`src/rtl/pst_pkg.sv`:
```
`default_nettype none
// +-----------------------------------------------------------------------+
// | Package : pst_pkg                                                     |
// | Shared phase-coding constants, decoder state type and k helper.       |
// | Revision: 1.0                                                         |
// +-----------------------------------------------------------------------+
package pst_pkg;

    localparam int         PHASE_W      = 8;
    localparam logic [7:0] PHASE_SILENT = 8'd255;
    localparam logic [7:0] CYCLE_LEN    = 8'd255;

    typedef enum logic [1:0] {
        ST_IDLE = 2'd0,
        ST_LOAD = 2'd1,
        ST_DIV  = 2'd2,
        ST_HOLD = 2'd3
    } dec_state_t;

    // Accumulation step count (1..256) that produces a spike at this phase.
    function automatic logic [8:0] phase_to_k(input logic [7:0] phase,
                                              input logic [7:0] offset);
        if (phase < offset)
            return 9'd1;
        else
            return {1'b0, phase - offset} + 9'd1;
    endfunction

endpackage
`default_nettype wire

```
`src/rtl/phase_div_seq.sv`:
```
`default_nettype none
// +-----------------------------------------------------------------------+
// | Module  : phase_div_seq                                               |
// | 9-bit restoring divider, start/done handshake, done 9 clocks after    |
// | start (first quotient bit is resolved on the start edge).             |
// | Revision: 1.0                                                         |
// +-----------------------------------------------------------------------+
module phase_div_seq (
    input  logic       clk,
    input  logic       rst,
    input  logic       i_start,
    input  logic [8:0] i_num,
    input  logic [8:0] i_den,
    output logic       o_busy,
    output logic       o_done,
    output logic [7:0] o_quotient
);

    logic [8:0] r_rem;
    logic [8:0] r_quo;
    logic [8:0] r_den;
    logic [3:0] r_cnt;
    logic       r_busy;
    logic       r_done;

    logic [8:0] w_rem_in;
    logic [8:0] w_quo_in;
    logic [8:0] w_den_in;
    logic [9:0] w_trial;
    logic       w_ge;
    logic [8:0] w_rem_nxt;
    logic [8:0] w_quo_nxt;

    always_comb begin
        w_rem_in  = i_start ? 9'd0  : r_rem;
        w_quo_in  = i_start ? i_num : r_quo;
        w_den_in  = i_start ? i_den : r_den;
        w_trial   = {w_rem_in, w_quo_in[8]};
        w_ge      = (w_trial >= {1'b0, w_den_in});
        // The true difference is below den, so 9-bit wraparound is exact.
        w_rem_nxt = w_ge ? (w_trial[8:0] - w_den_in) : w_trial[8:0];
        w_quo_nxt = {w_quo_in[7:0], w_ge};
    end

    always_ff @(posedge clk) begin
        if (rst) begin
            r_rem  <= 9'd0;
            r_quo  <= 9'd0;
            r_den  <= 9'd0;
            r_cnt  <= 4'd0;
            r_busy <= 1'b0;
            r_done <= 1'b0;
        end else begin
            r_done <= 1'b0;
            if (i_start) begin
                r_rem  <= w_rem_nxt;
                r_quo  <= w_quo_nxt;
                r_den  <= i_den;
                r_cnt  <= 4'd8;
                r_busy <= 1'b1;
            end else if (r_busy) begin
                r_rem <= w_rem_nxt;
                r_quo <= w_quo_nxt;
                r_cnt <= r_cnt - 4'd1;
                if (r_cnt == 4'd1) begin
                    r_busy <= 1'b0;
                    r_done <= 1'b1;
                end
            end
        end
    end

    assign o_busy     = r_busy;
    assign o_done     = r_done;
    assign o_quotient = r_quo[7:0];

endmodule
`default_nettype wire

```
`src/rtl/phase_decoder.sv`:
```
`default_nettype none
// +-----------------------------------------------------------------------+
// | Module  : phase_decoder                                               |
// | Captures first-spike phase per channel each gamma cycle, snapshots    |
// | the frame and streams ceil(THRESHOLD/k) per channel over valid/ready. |
// | Option  : SKIP_SILENT_EN - emit words for spiking channels only.      |
// | Revision: 1.0                                                         |
// +-----------------------------------------------------------------------+
module phase_decoder
    import pst_pkg::*;
#(
    parameter int         N_CH         = 4,
    parameter logic [7:0] THRESHOLD    = 8'd64,
    parameter logic [7:0] PHASE_OFFSET = 8'd2,
    localparam int        CHW          = (N_CH > 1) ? $clog2(N_CH) : 1
) (
    input  logic                  clk,
    input  logic                  rst,
    input  logic [PHASE_W-1:0]    global_phase,
    input  logic                  cycle_start,
    input  logic [N_CH-1:0]       spike_in,
    output logic                  out_valid,
    input  logic                  out_ready,
    output logic [CHW-1:0]        out_chan,
    output logic [PHASE_W-1:0]    out_phase,
    output logic [7:0]            out_intensity,
    output logic                  out_fired,
    output logic                  out_last,
    output logic                  overrun
);

    localparam logic [CHW-1:0] c_last_ch = CHW'(N_CH - 1);

    logic [N_CH-1:0]              r_cap_hit;
    logic [N_CH-1:0][PHASE_W-1:0] r_cap_phase;
    logic [N_CH-1:0]              r_shd_hit;
    logic [N_CH-1:0][PHASE_W-1:0] r_shd_phase;
    logic [N_CH-1:0]              w_snap_hit;
    logic [N_CH-1:0][PHASE_W-1:0] w_snap_phase;

    dec_state_t          r_state;
    logic [CHW-1:0]      r_ch;
    logic                r_out_valid;
    logic [CHW-1:0]      r_out_chan;
    logic [PHASE_W-1:0]  r_out_phase;
    logic [7:0]          r_out_intensity;
    logic                r_out_fired;
    logic                r_out_last;
    logic                r_overrun;

    logic [CHW-1:0]      w_sel_ch;
    logic                w_sel_valid;
    logic                w_sel_last;
    logic                w_sel_hit;
    logic [PHASE_W-1:0]  w_sel_phase;
    logic [8:0]          w_k;
    logic [8:0]          w_num;
    logic                w_div_start;
    logic                w_div_busy;
    logic                w_div_done;
    logic [7:0]          w_quot;

    always_ff @(posedge clk) begin
        if (rst || cycle_start) begin
            r_cap_hit   <= '0;
            r_cap_phase <= {N_CH{PHASE_SILENT}};
        end else begin
            for (int i = 0; i < N_CH; i++) begin
                if (spike_in[i] && !r_cap_hit[i]) begin
                    r_cap_hit[i]   <= 1'b1;
                    r_cap_phase[i] <= global_phase;
                end
            end
        end
    end

    // A spike coincident with cycle_start still belongs to the ending frame.
    for (genvar i = 0; i < N_CH; i++) begin : g_snap
        assign w_snap_hit[i]   = r_cap_hit[i] | spike_in[i];
        assign w_snap_phase[i] = r_cap_hit[i] ? r_cap_phase[i] :
                                 (spike_in[i] ? global_phase : PHASE_SILENT);
    end

    always_comb begin
        w_sel_ch    = r_ch;
        w_sel_valid = 1'b1;
        w_sel_last  = (r_ch == c_last_ch);
`ifdef SKIP_SILENT_EN
        w_sel_valid = 1'b0;
        w_sel_last  = 1'b1;
        for (int i = N_CH - 1; i >= 0; i--) begin
            if (i >= int'(r_ch) && r_shd_hit[i]) begin
                w_sel_ch    = CHW'(i);
                w_sel_valid = 1'b1;
            end
        end
        for (int i = 0; i < N_CH; i++) begin
            if (i > int'(w_sel_ch) && r_shd_hit[i])
                w_sel_last = 1'b0;
        end
`endif
    end

    assign w_sel_hit   = r_shd_hit[w_sel_ch];
    assign w_sel_phase = r_shd_phase[w_sel_ch];
    assign w_k         = phase_to_k(w_sel_phase, PHASE_OFFSET);
    assign w_num       = {1'b0, THRESHOLD} + w_k - 9'd1;
    assign w_div_start = (r_state == ST_LOAD) && w_sel_valid && w_sel_hit && !w_div_busy;

    phase_div_seq u_div (
        .clk        (clk),
        .rst        (rst),
        .i_start    (w_div_start),
        .i_num      (w_num),
        .i_den      (w_k),
        .o_busy     (w_div_busy),
        .o_done     (w_div_done),
        .o_quotient (w_quot)
    );

    always_ff @(posedge clk) begin
        if (rst) begin
            r_state         <= ST_IDLE;
            r_ch            <= '0;
            r_shd_hit       <= '0;
            r_shd_phase     <= {N_CH{PHASE_SILENT}};
            r_out_valid     <= 1'b0;
            r_out_chan      <= '0;
            r_out_phase     <= PHASE_SILENT;
            r_out_intensity <= 8'd0;
            r_out_fired     <= 1'b0;
            r_out_last      <= 1'b0;
            r_overrun       <= 1'b0;
        end else begin
            r_overrun <= cycle_start && (r_state != ST_IDLE);
            case (r_state)
                ST_IDLE: begin
                    if (cycle_start) begin
                        r_shd_hit   <= w_snap_hit;
                        r_shd_phase <= w_snap_phase;
                        r_ch        <= '0;
                        r_state     <= ST_LOAD;
                    end
                end
                ST_LOAD: begin
                    if (!w_sel_valid) begin
                        r_state <= ST_IDLE;
                    end else begin
                        r_ch        <= w_sel_ch;
                        r_out_chan  <= w_sel_ch;
                        r_out_phase <= w_sel_phase;
                        r_out_fired <= w_sel_hit;
                        r_out_last  <= w_sel_last;
                        if (w_sel_hit) begin
                            r_state <= ST_DIV;
                        end else begin
                            r_out_intensity <= 8'd0;
                            r_out_valid     <= 1'b1;
                            r_state         <= ST_HOLD;
                        end
                    end
                end
                ST_DIV: begin
                    if (w_div_done) begin
                        r_out_intensity <= w_quot;
                        r_out_valid     <= 1'b1;
                        r_state         <= ST_HOLD;
                    end
                end
                ST_HOLD: begin
                    if (out_ready) begin
                        r_out_valid <= 1'b0;
                        if (r_out_last) begin
                            r_state <= ST_IDLE;
                        end else begin
                            r_ch    <= r_ch + 1'b1;
                            r_state <= ST_LOAD;
                        end
                    end
                end
                default: r_state <= ST_IDLE;
            endcase
        end
    end

    assign out_valid     = r_out_valid;
    assign out_chan      = r_out_chan;
    assign out_phase     = r_out_phase;
    assign out_intensity = r_out_intensity;
    assign out_fired     = r_out_fired;
    assign out_last      = r_out_last;
    assign overrun       = r_overrun;

endmodule
`default_nettype wire

```
`config.mk`:
```
export PLATFORM = asap7
export DESIGN_NAME = phase_decoder
export DESIGN_NICKNAME = d
export VERILOG_FILES = /design/src/rtl/pst_pkg.sv /design/src/rtl/phase_div_seq.sv /design/src/rtl/phase_decoder.sv
export SDC_FILE = /design/constraint.sdc
export NUM_CORES = 1
export LEC_CHECK = 0
export CAP_MARGIN = 20
export CELL_PAD_IN_SITES_DETAIL_PLACEMENT = 0
export CELL_PAD_IN_SITES_GLOBAL_PLACEMENT = 2
export CORE_MARGIN = 0.5
export CORE_UTILIZATION = 42
export CORNER = TC
export DETAILED_ROUTE_END_ITERATION = 8
export DONT_BUFFER_PORTS = 1
export PLACE_DENSITY = 0.94
export SLEW_MARGIN = 20
export SYNTH_ARGS = -nofsm -noshare
export SYNTH_HDL_FRONTEND = slang
export SYNTH_HIERARCHICAL = 1
export SYNTH_MINIMUM_KEEP_SIZE = 0
export SYNTH_SLANG_ARGS = --single-unit
export TNS_END_PERCENT = 10
```
`constraint.sdc`:
```
# times in ps, capacitances in fF
create_clock -name clk -period 560 [get_ports clk]
set_clock_uncertainty 10 [all_clocks]
set_input_delay 112 -clock clk [delete_from_list [all_inputs] [get_ports clk]]
set_output_delay 112 -clock clk [all_outputs]
set_load 5 [all_outputs]
```
==> impl_metrics.tcl, run 1 <==
set metrics [dict create \
    status "complete, no violations" \
    p_switching_mw 0.276 \
    cp_cell_sequence "INVx1 > AOI211x1 > OR4x1 > BUFx3 > NOR3x1 > AO31x2 > NAND2x1 > OA21x2 > OA211x2 > AO22x1 > AO31x2 > AO21x1 > AO32x1" \
    drt-total-wl_um 2060 \
    antenna_cells 0 \
    cts_tree "built" \
    ys_seq_area_frac 0.350 \
    pin_count 38 \
    synth.distinct_cells 39 \
    ys_ff_latch 131 \
    slowest_delay_ps 57 \
    overflow 0 \
    worst_setup_path_end_kind "flip-flop" \
    r2r_start "r_ch[1]" \
    grt_setup_unrepaired "no" \
    hold_class "in -> reg" \
    max_cap_violations 0 \
    setup.worst_path.start_class "flip-flop" \
    timing.critical_path.mode_cell "AO31x2" \
    comb_power_share 0.261 \
    drt_iter0_drc 134 \
    grt_pass1_vias 6413 \
    cts_made_buffers 17 \
    hold_violations 0 \
    postCtsHoldBufs 0 \
    fp.dieArea_um2 293 \
    via_per_inst 7.24 \
    cts_buffer_depth 2 \
    slew_violations 0 \
    grt_max_degree 64 \
    ir_drop_uv 4380 \
    place_inst 944 \
    die_w_um 17.1 \
    crit_type "reg -> reg" \
    synth.avg_cell_area_um2 0.124 \
    m3_length_um 1000 \
    pwr-share-clk 0.363 \
    period_share 0.962 \
    worst_pin_slew_ps 168 \
    seqPwrFrac 0.376 \
    yosys_warnings 33 \
    final_cells 976 \
    p_leak_nw 104 \
    path_delay_family "compound AO/OA/AOI/OAI gates" \
    clock-sinks 131 \
    drive_above_1_share 0.336 \
    core_um2 255 \
    synth_cells 877 \
    cts_setup_buffers 0 \
    clk_pin_slew_worst_paths_ps 16 \
    finalSetupTns_ps 0 \
    relSlewSlack 0.476 \
    portBuffers 0 \
    internal_power_mw 0.601 \
    synthesis.area_um2 109 \
    ctsHtreeMaxLevel 4 \
    swShare 0.315 \
    wl_m2_um 899 \
    drt-wirelength-per-cell_um 2.11 \
    cts.repair.resized 0 \
    min_from "cycle_start" \
    holdPathEnd "overrun" \
    start_util 0.427 \
    drc 0 \
    worst-path-buf-inv 2 \
    finalWeightedCongestion 0.549 \
    slowest_stage "OR4x1" \
    required_ps 627 \
    hold_path_depth 1 \
    critPathArrivalTime_ps 605 \
    clk-insertion-delay-late_ps 85 \
    reg2reg_depth 13 \
    syn_nets 893 \
    dp_hpwl_um 1450 \
    fin_crit_ps 539 \
    crit_fanout 17 \
    final_area_um2 116 \
    fp-row-count 59 \
    route.antenna.remaining_nets 0 \
    crit_cells 13 \
    dieHeight_um 17.1 \
    drt-pass1-iter-count 5 \
    vias 7069 \
    grt.total_usage 0.0852 \
    power.density_nw_per_um2 7580 \
    p_total_mw 0.876 \
    areaGrowthSynthToFinish_pct 5.96 \
    wl_m4_um 128 \
    postPlaceCellArea_um2 108 \
    fmax_ghz 1.86 \
    r2r_end "u_div/r_rem[0]" \
    postLayoutCoreUtil 0.452 \
    nets 861 \
    clockRootBuffer "BUFx4" \
    grt_pass1_wl_um 3250 \
    setup_viol 0 \
    reg2reg_slack_ps 21 \
]
[synth_stat cells, drive strengths merged]
cell type  number  area share
OA31            4      0.0080
DFFHQN        131        0.35
XOR2            7       0.010
OA21           42       0.039
OR3            43       0.034
MAJ             1      0.0012
OR4             7      0.0067
BUF            66       0.051
AO221           6      0.0080
AO31            4      0.0086
INV           104       0.042
AO22            1      0.0012
AO21           90       0.072
AOI211         13       0.021
AO32            4      0.0043
OA33            2      0.0027
NOR3            7       0.010
OR5             1      0.0011
OA211          54       0.058
OAI21          16       0.017
NOR2           42       0.034
XNOR2          16       0.024
OR2            40       0.032
TIELO           1     0.00040
AND2           54       0.043
NAND3           1      0.0015
AND4           12       0.011
NAND2          76       0.061
AOI22           2      0.0027
AO211          13       0.028
AND3           10      0.0080
AOI21           7      0.0075
[logic make-up (layout without fill, tap and decap cells)]
logic type      count (synthesis)  after routing  synth area share
compound gates                258            258             0.278
xor+xnor                       23             23            0.0338
fa+ha+maj                       1              1           0.00120
buf+inv                       170            151            0.0929
flops                         131            131             0.350
other cells                     1              1          0.000401
simple gates                  293            293             0.244
[per-layer routing]
metal  part of all wire  track usage
M5                0.012       0.0152
M7                    0            0
M3                 0.49        0.169
M2                 0.44        0.210
M4                0.062       0.0223
M6                    0            0
[layout by cell type (no fill, tap or decap), types with 12 or more instances in the layout]
master | netlist | routed
BUFx10 | 0 | 16
AND2x2 | 54 | 54
OA211x2 | 54 | 54
OA21x2 | 42 | 42
INVx1 | 102 | 102
AND4x1 | 12 | 12
OAI21x1 | 16 | 16
OR3x1 | 43 | 43
XNOR2x2 | 16 | 16
BUFx3 | 2 | 13
OR2x2 | 40 | 40
NAND2x1 | 75 | 75
NOR2x1 | 42 | 42
AO211x2 | 13 | 13
AOI211x1 | 13 | 13
DFFHQNx1 | 131 | 131
AO21x1 | 90 | 90
[worst reg2reg max path: stages (launching register included)]
cell and delay [ps]:
DFFHQNx1 54, INVx1 54, AOI211x1 46, OR4x1 57, BUFx3 36, NOR3x1 24, AO31x2 27, NAND2x1 12
OA21x2 26, OA211x2 42, AO22x1 29, AO31x2 46, AO21x1 37, AO32x1 31
[final cells by class]
type                            instances  area (um2)
Tap cell                              118        3.44
Multi-Input combinational cell        575        60.7
Clock buffer                           19        4.24
Timing Repair Buffer                   15        1.43
Tie cell                                1      0.0437
Sequential cell                       131        38.2
Clock inverter                         13        2.95
Fill cell                            1249         140
Inverter                              104        4.58
[through the flow]
step / worst slack [ps] / hold WS, ps
2_1_floorplan: 68.5 / 47.3
3_3_place_gp: 32.2 / 55.6
3_5_place_dp: 28.9 / 54.9
4_1_cts: 26.2 / 14.5
5_1_grt: 6.89 / 9.54
6_report: 21.5 / 15.8
[registers in the layout, indices dropped and copies added (netlist names), 8 cells and up]
name,flops
r_shd_phase,32
r_cap_phase,32
u_div/r_den,9
out_intensity,8
u_div/r_quo,9
u_div/r_rem,9
out_phase,8
[power by group through the flow]
stage	clock network, mW	logic (mW)	registers (mW)
final	0.318	0.228	0.330
after global routing	0.330	0.240	0.331
after floorplan	0	0.229	0.335
after detailed placement	0	0.228	0.339
after global placement	0	0.228	0.339
after CTS	0.320	0.229	0.330
[how the worst max path moves through the flow]
stage / startpoint / end / slack (ps)
floorplan: r_ch[1] / u_div/r_rem[1] / 68
global placement: r_ch[1] / u_div/r_rem[8] / 32
detailed placement: r_ch[1] / u_div/r_rem[8] / 29
CTS: r_ch[1] / u_div/r_rem[0] / 26
global route: r_ch[1] / u_div/r_rem[0] / 7
finish: r_ch[1] / u_div/r_rem[0] / 21
(Power assumes the default switching activity.)
==> run 2: changes to the inputs <==
ABC_AREA = 1   (was default)
==> run 2 against run 1 <==
Sequential power rose by 26%. Register-to-register slack worse by 3 ps. Power increased by 91%. Non-clock buffer count is 10 higher. Cell area rose by 3.6%. Global-route usage decreased by 0.22 points. First-iteration DRC count increased by 5.2%. Largest power group is now combinational logic. Via count fell by 0.66%. Synthesized cell count up 3.9%.
==> impl_metrics.tcl, run 2 <==
set metrics [dict create \
    status "complete, no violations" \
    drt-total-wl_um 2000 \
    holdWs_ps 16.8 \
    overflow 0 \
    final_cells 1039 \
    areaGrowthSynthToFinish_pct 7.16 \
    die_w_um 17.3 \
    grt_setup_unrepaired "no" \
    synth.most_common_cell "DFFHQNx1" \
    synth_flop_cell "DFFHQNx1" \
    finalSetupTns_ps 0 \
    p_leak_nw 107 \
    cts_tree "built" \
    async_flop_share 0 \
    relSlewSlack 0.498 \
    required_ps 619 \
    yosys.area_share.xor_xnor 0.0176 \
    grt_pass1_wl_um 3230 \
    place_inst 998 \
    clk_pin_slew_worst_paths_ps 16 \
    worst_pin_slew_ps 161 \
    drt-wirelength-per-cell_um 1.92 \
    synth.avg_cell_area_um2 0.123 \
    via_per_inst 6.76 \
    synth_cells 911 \
    synth-simple-area-share 0.265 \
    drt_iter0_drc 141 \
    clockRootBuffer "BUFx4" \
    hold_class "in -> reg" \
    cts_made_buffers 17 \
    fp-row-count 60 \
    hold_violations 0 \
    grt_max_degree 49 \
    postLayoutCoreUtil 0.455 \
    synth_area_leaders "DFFHQNx1 34%, NOR2x1 8.9%, AO21x1 7.2%" \
    drive_above_1_share 0.211 \
    route.antenna.remaining_nets 0 \
    yosys_warnings 33 \
    synth_fa_ha_area_frac 0 \
    crit_type "reg -> reg" \
    crit_fanout 20 \
    ir_drop_uv 8350 \
    core_um2 263 \
    setup.worst_path.start_class "flip-flop" \
    yosysTopAreaCell "DFFHQNx1" \
    start_util 0.424 \
    synth-compound-area-share 0.285 \
    synthesis.area_um2 112 \
    antenna_cells 0 \
    critPathArrivalTime_ps 601 \
    power.density_nw_per_um2 14000 \
    syn_nets 927 \
    finalWeightedCongestion 0.570 \
    drc 0 \
    fp.dieArea_um2 300 \
    ctsHtreeMaxLevel 4 \
    dieHeight_um 17.3 \
    max_cap_violations 0 \
    fmax_ghz 1.85 \
    clk-insertion-delay-late_ps 84 \
    mostFrequentLayoutCells "130 x DFFHQNx1, 115 x INVx1, 113 x NOR2x1" \
    synth_top_area_frac 0.342 \
    grt_pass1_vias 6340 \
    largestRegisters "r_cap_phase x32, r_shd_phase x32" \
    pre_cts_ws_ps -5.20 \
    synth.distinct_cells 36 \
    fin_crit_ps 542 \
    pin_count 38 \
    slew_violations 0 \
    nets 923 \
    vias 7022 \
    clock-sinks 131 \
    ys_seq_area_frac 0.342 \
    cts_buffer_depth 2 \
    portBuffers 0 \
    worst_setup_path_end_kind "flip-flop" \
    grt.total_usage 0.0830 \
    setup_viol 0 \
    drt-pass1-iter-count 2 \
    synth_commonest_cells "131 x DFFHQNx1, 115 x INVx1, 114 x NOR2x1" \
    period_share 0.967 \
    ys_ff_latch 131 \
    dp_hpwl_um 1470 \
    synth_comb_area_leader "compound AO/OA/AOI/OAI gates" \
    setup_ws_ps 18.3 \
    final_common_cell "DFFHQNx1" \
]
## run 2: cell types whose count changed after synthesis, moves of 17 or more
cell	delta
OR2x2	-39
OA211x2	-47
NOR2x1	+72
OAI21x1	+51
OR3x1	-22
AOI21x1	+43
AND2x2	-26
BUFx2	-17
## run 2: layout make-up
| class | count | area [um2] |
|---|---|---|
| clock buffers | 23 | 4.97 |
| clock inverters | 8 | 1.30 |
| fillers | 1273 | 144 |
| inverters | 124 | 5.70 |
| multi-input cells | 607 | 63.4 |
| flip-flops and latches | 131 | 38.2 |
| well taps | 120 | 3.50 |
| tie cells | 1 | 0.0437 |
| repair buffers | 25 | 2.60 |
## run 2: worst max-delay path, cell delays in order, from the launching register on
cell and delay, ps:
DFFHQNx1 57, BUFx10 34, INVx8 23, NOR2x2 25
AOI22x1 28, NAND2x2 20, NOR2x2 27, INVx2 14
NOR2x1 17, AOI21x1 16, NOR2x2 17, OAI21x1 19
NOR2x1 19, AND2x2 25, NOR2x1 14, NAND2x1 22
AOI21x1 22, OAI21x1 29, AO21x1 27, AND2x2 23
OAI21x1 10, AOI21x1 14
## run 2: worst paths after layout
path / slack [ps] / cells past startpoint / to / from
max: 18 / 21 / u_div/r_rem[6] / r_ch[0]
min: 17 / 1 / r_state[1] / rst
min reg2reg: 43 / 1 / out_valid / out_valid
max reg2reg: 18 / 21 / u_div/r_rem[6] / r_ch[0]
## run 2: cell families (layout without fill, tap and decap cells)
group           Yosys count  count (layout)
xor+xnor                 12              12
flops                   131             131
buf+inv                 172             180
other cells               1               1
compound gates          291             291
simple gates            304             304
## run 2: power breakdown
part	internal (mW)	leakage [nW]	total (mW)	switching [mW]
combinational	0.358	69.3	0.934	0.577
clock	0.195	8.65	0.323	0.128
sequential	0.379	28.8	0.416	0.0368
total	0.932	107	1.67	0.742
## run 2: timing repair
action                                  4_1_cts  5_1_grt
setup buffers                                 1        7
hold buffers                                  0        0
resized for setup                             0        7
pin swaps                                     0        9
endpoints found under the setup margin        4        7
## run 2: per-stage QoR
step                cell area, um2  total power, mW
global route                   120             1.73
floorplan                      112             1.25
finish                         120             1.67
global placement               112             1.32
CTS                            119             1.64
detailed placement             112             1.32
## run 2: per-layer routing
metal,GRT usage,vias to the layer above,wire length [um],share of wire
M3,0.164,224,998,0.50
M6,0,0,0,0
M1,-,2938,-,-
M4,0.0201,32,97,0.049
M2,0.207,3828,873,0.44
M7,0,-,0,0
M5,0.0135,0,29,0.015
==> run 3: changes to the inputs <==
ABC_AREA = 0   (was 1)
CAP_MARGIN = default   (was 20)
clock period = 500 ps   (was 560 ps; I/O delays follow)
==> run 3 against run 2 <==
Combinational power is 70% lower. Setup slack worse by 6.9 ps. Power is 42% lower. Highest routed layer unchanged. Sequential share of layout area is 0.44 points higher. Maximum frequency is 11% higher. Sequential cell count stayed put. Non-clock buffer count is 28 higher. Register-to-register slack worse by 7 ps. First-iteration DRC count is 5.0% higher.
==> impl_metrics.tcl, run 3 (synthesized netlist as in run 1, its figures left out) <==
set metrics [dict create \
    status "complete, no violations" \
    fillerInstances 1212 \
    core_um2 255 \
    portBuffers 0 \
    wl_m4_um 120 \
    antenna_cells 0 \
    crit_fanout 20 \
    grt_max_degree 57 \
    dieHeight_um 17.1 \
    drc 0 \
    clock-sinks 131 \
    gr-usage-m2 0.213 \
    relSlewSlack 0.452 \
    fp.dieArea_um2 293 \
    mostFrequentLayoutCells "131 x DFFHQNx1, 102 x INVx1, 90 x AO21x1" \
    p_switching_mw 0.306 \
    cts_made_buffers 17 \
    period_share 0.977 \
    m3_usage 0.168 \
    worst_pin_slew_ps 175 \
    swShare 0.316 \
    ir_drop_uv 3800 \
    crit_type "reg -> reg" \
    drt_iter0_drc 148 \
    setup_viol 0 \
    m3_length_um 1010 \
    drive_above_1_share 0.364 \
    hold_violations 0 \
    cts_tree "built" \
    largestRegisters "r_cap_phase x32, r_shd_phase x32" \
    hold_class "in -> reg" \
    max_cap_violations 0 \
    vias 7264 \
    comb_power_share 0.293 \
    wl_m2_um 909 \
    nets 899 \
    grt.total_usage 0.0860 \
    fp-row-count 59 \
    drt-pass1-iter-count 4 \
    pwr-share-clk 0.325 \
    grt-busiest-layer "M2" \
    via_per_inst 7.16 \
    internal_power_mw 0.662 \
    critPathArrivalTime_ps 555 \
    die_w_um 17.1 \
    finalSetupTns_ps 0 \
    p_leak_nw 111 \
    start_util 0.427 \
    clk_pin_slew_worst_paths_ps 18 \
    ctsHtreeMaxLevel 4 \
    grt_pass1_wl_um 3300 \
    power.density_nw_per_um2 8200 \
    grt_pass1_vias 6404 \
    areaGrowthSynthToFinish_pct 8.25 \
    pin_count 38 \
    postLayoutCoreUtil 0.462 \
    drt-total-wl_um 2070 \
    worst_setup_path_end_kind "flip-flop" \
    dp_hpwl_um 1500 \
    seqPwrFrac 0.382 \
    overflow 0 \
    slew_violations 0 \
    clk-insertion-delay-late_ps 85 \
    finalWeightedCongestion 0.548 \
    m4_usage 0.0222 \
    required_ps 566 \
    cts_buffer_depth 2 \
    final_common_cell "DFFHQNx1" \
    clockRootBuffer "BUFx4" \
    setup.worst_path.start_class "flip-flop" \
    drt-wirelength-per-cell_um 2.04 \
    fin_crit_ps 489 \
    grt_setup_unrepaired "no" \
    fmax_ghz 2.05 \
    p_total_mw 0.968 \
    route.antenna.remaining_nets 0 \
]
## run 3: cell types whose count changed in the layout (fill, tap and decap cells not counted), sizes merged, moves of 22 or more
cell and delta:
AND2 +23, NOR2 -86, AOI21 -43, BUF +23, OA211 +47, OAI21 -51
OR2 +39, OR3 +22
## run 3: worst paths after layout
kind,startpoint,endpoint,slack (ps),cells past startpoint
max reg2reg,r_ch[0],u_div/r_rem[0],11,14
min reg2reg,u_div/r_den[8],u_div/r_den[8],53,1
min,spike_in[2],r_cap_hit[2],5,2
max,r_ch[0],u_div/r_rem[0],11,14
## run 3: cell type report
class,instances,area [um2],share of cell area
inverter,104,4.59,0.0389
multi-input combinational,575,60.7,0.514
clock buffer,18,3.57,0.0302
clock inverter,14,2.27,0.0193
tie,1,0.0437,0.000370
timing repair buffer,53,5.25,0.0444
sequential,131,38.2,0.323
tap,118,3.44,0.0291
## run 3: worst max-delay path, cell delays in order (launching register included)
cell and delay [ps]:
DFFHQNx1 61, INVx2 24, BUFx6f 28, OA211x2 46, OAI21x1 24, NOR2x1 23, BUFx6f 34, INVx3 25
NOR2x1 28, OA211x2 37, AO22x1 28, AO31x2 25, BUFx6f 25, AO21x1 24, AO32x1 30
## run 3: timing repair
item                                    CTS  global route
setup buffers                             0             8
endpoints found under the setup margin    0             6
hold buffers                              0             2
hold endpoints to repair                  0             2
gates resized for setup                   0             2
## run 3: power by group through the flow
stage	clock network [mW]	logic [mW]	registers, mW
final	0.315	0.284	0.370
after CTS	0.318	0.283	0.370
after floorplan	0	0.256	0.375
after global routing	0.328	0.297	0.370
after global placement	0	0.282	0.380
after detailed placement	0	0.282	0.380
## run 3: per-stage QoR
step                instance area (um2)  cells  setup WS, ps  hold WS, ps
floorplan                           109    877          8.47         47.3
global placement                    111    972          19.3         53.8
detailed placement                  111    972          12.6         53.0
CTS                                 117   1004          5.92         1.32
global route                        118   1014         0.862        0.514
finish                              118   1014          11.3         4.93
## run 3: per-layer routing
metal | vias up | part of all wire
M4 | 33 | 0.058
M2 | 3997 | 0.44
M1 | 2960 | -
M6 | 0 | 0
M7 | - | 0
M3 | 274 | 0.49
M5 | 0 | 0.014
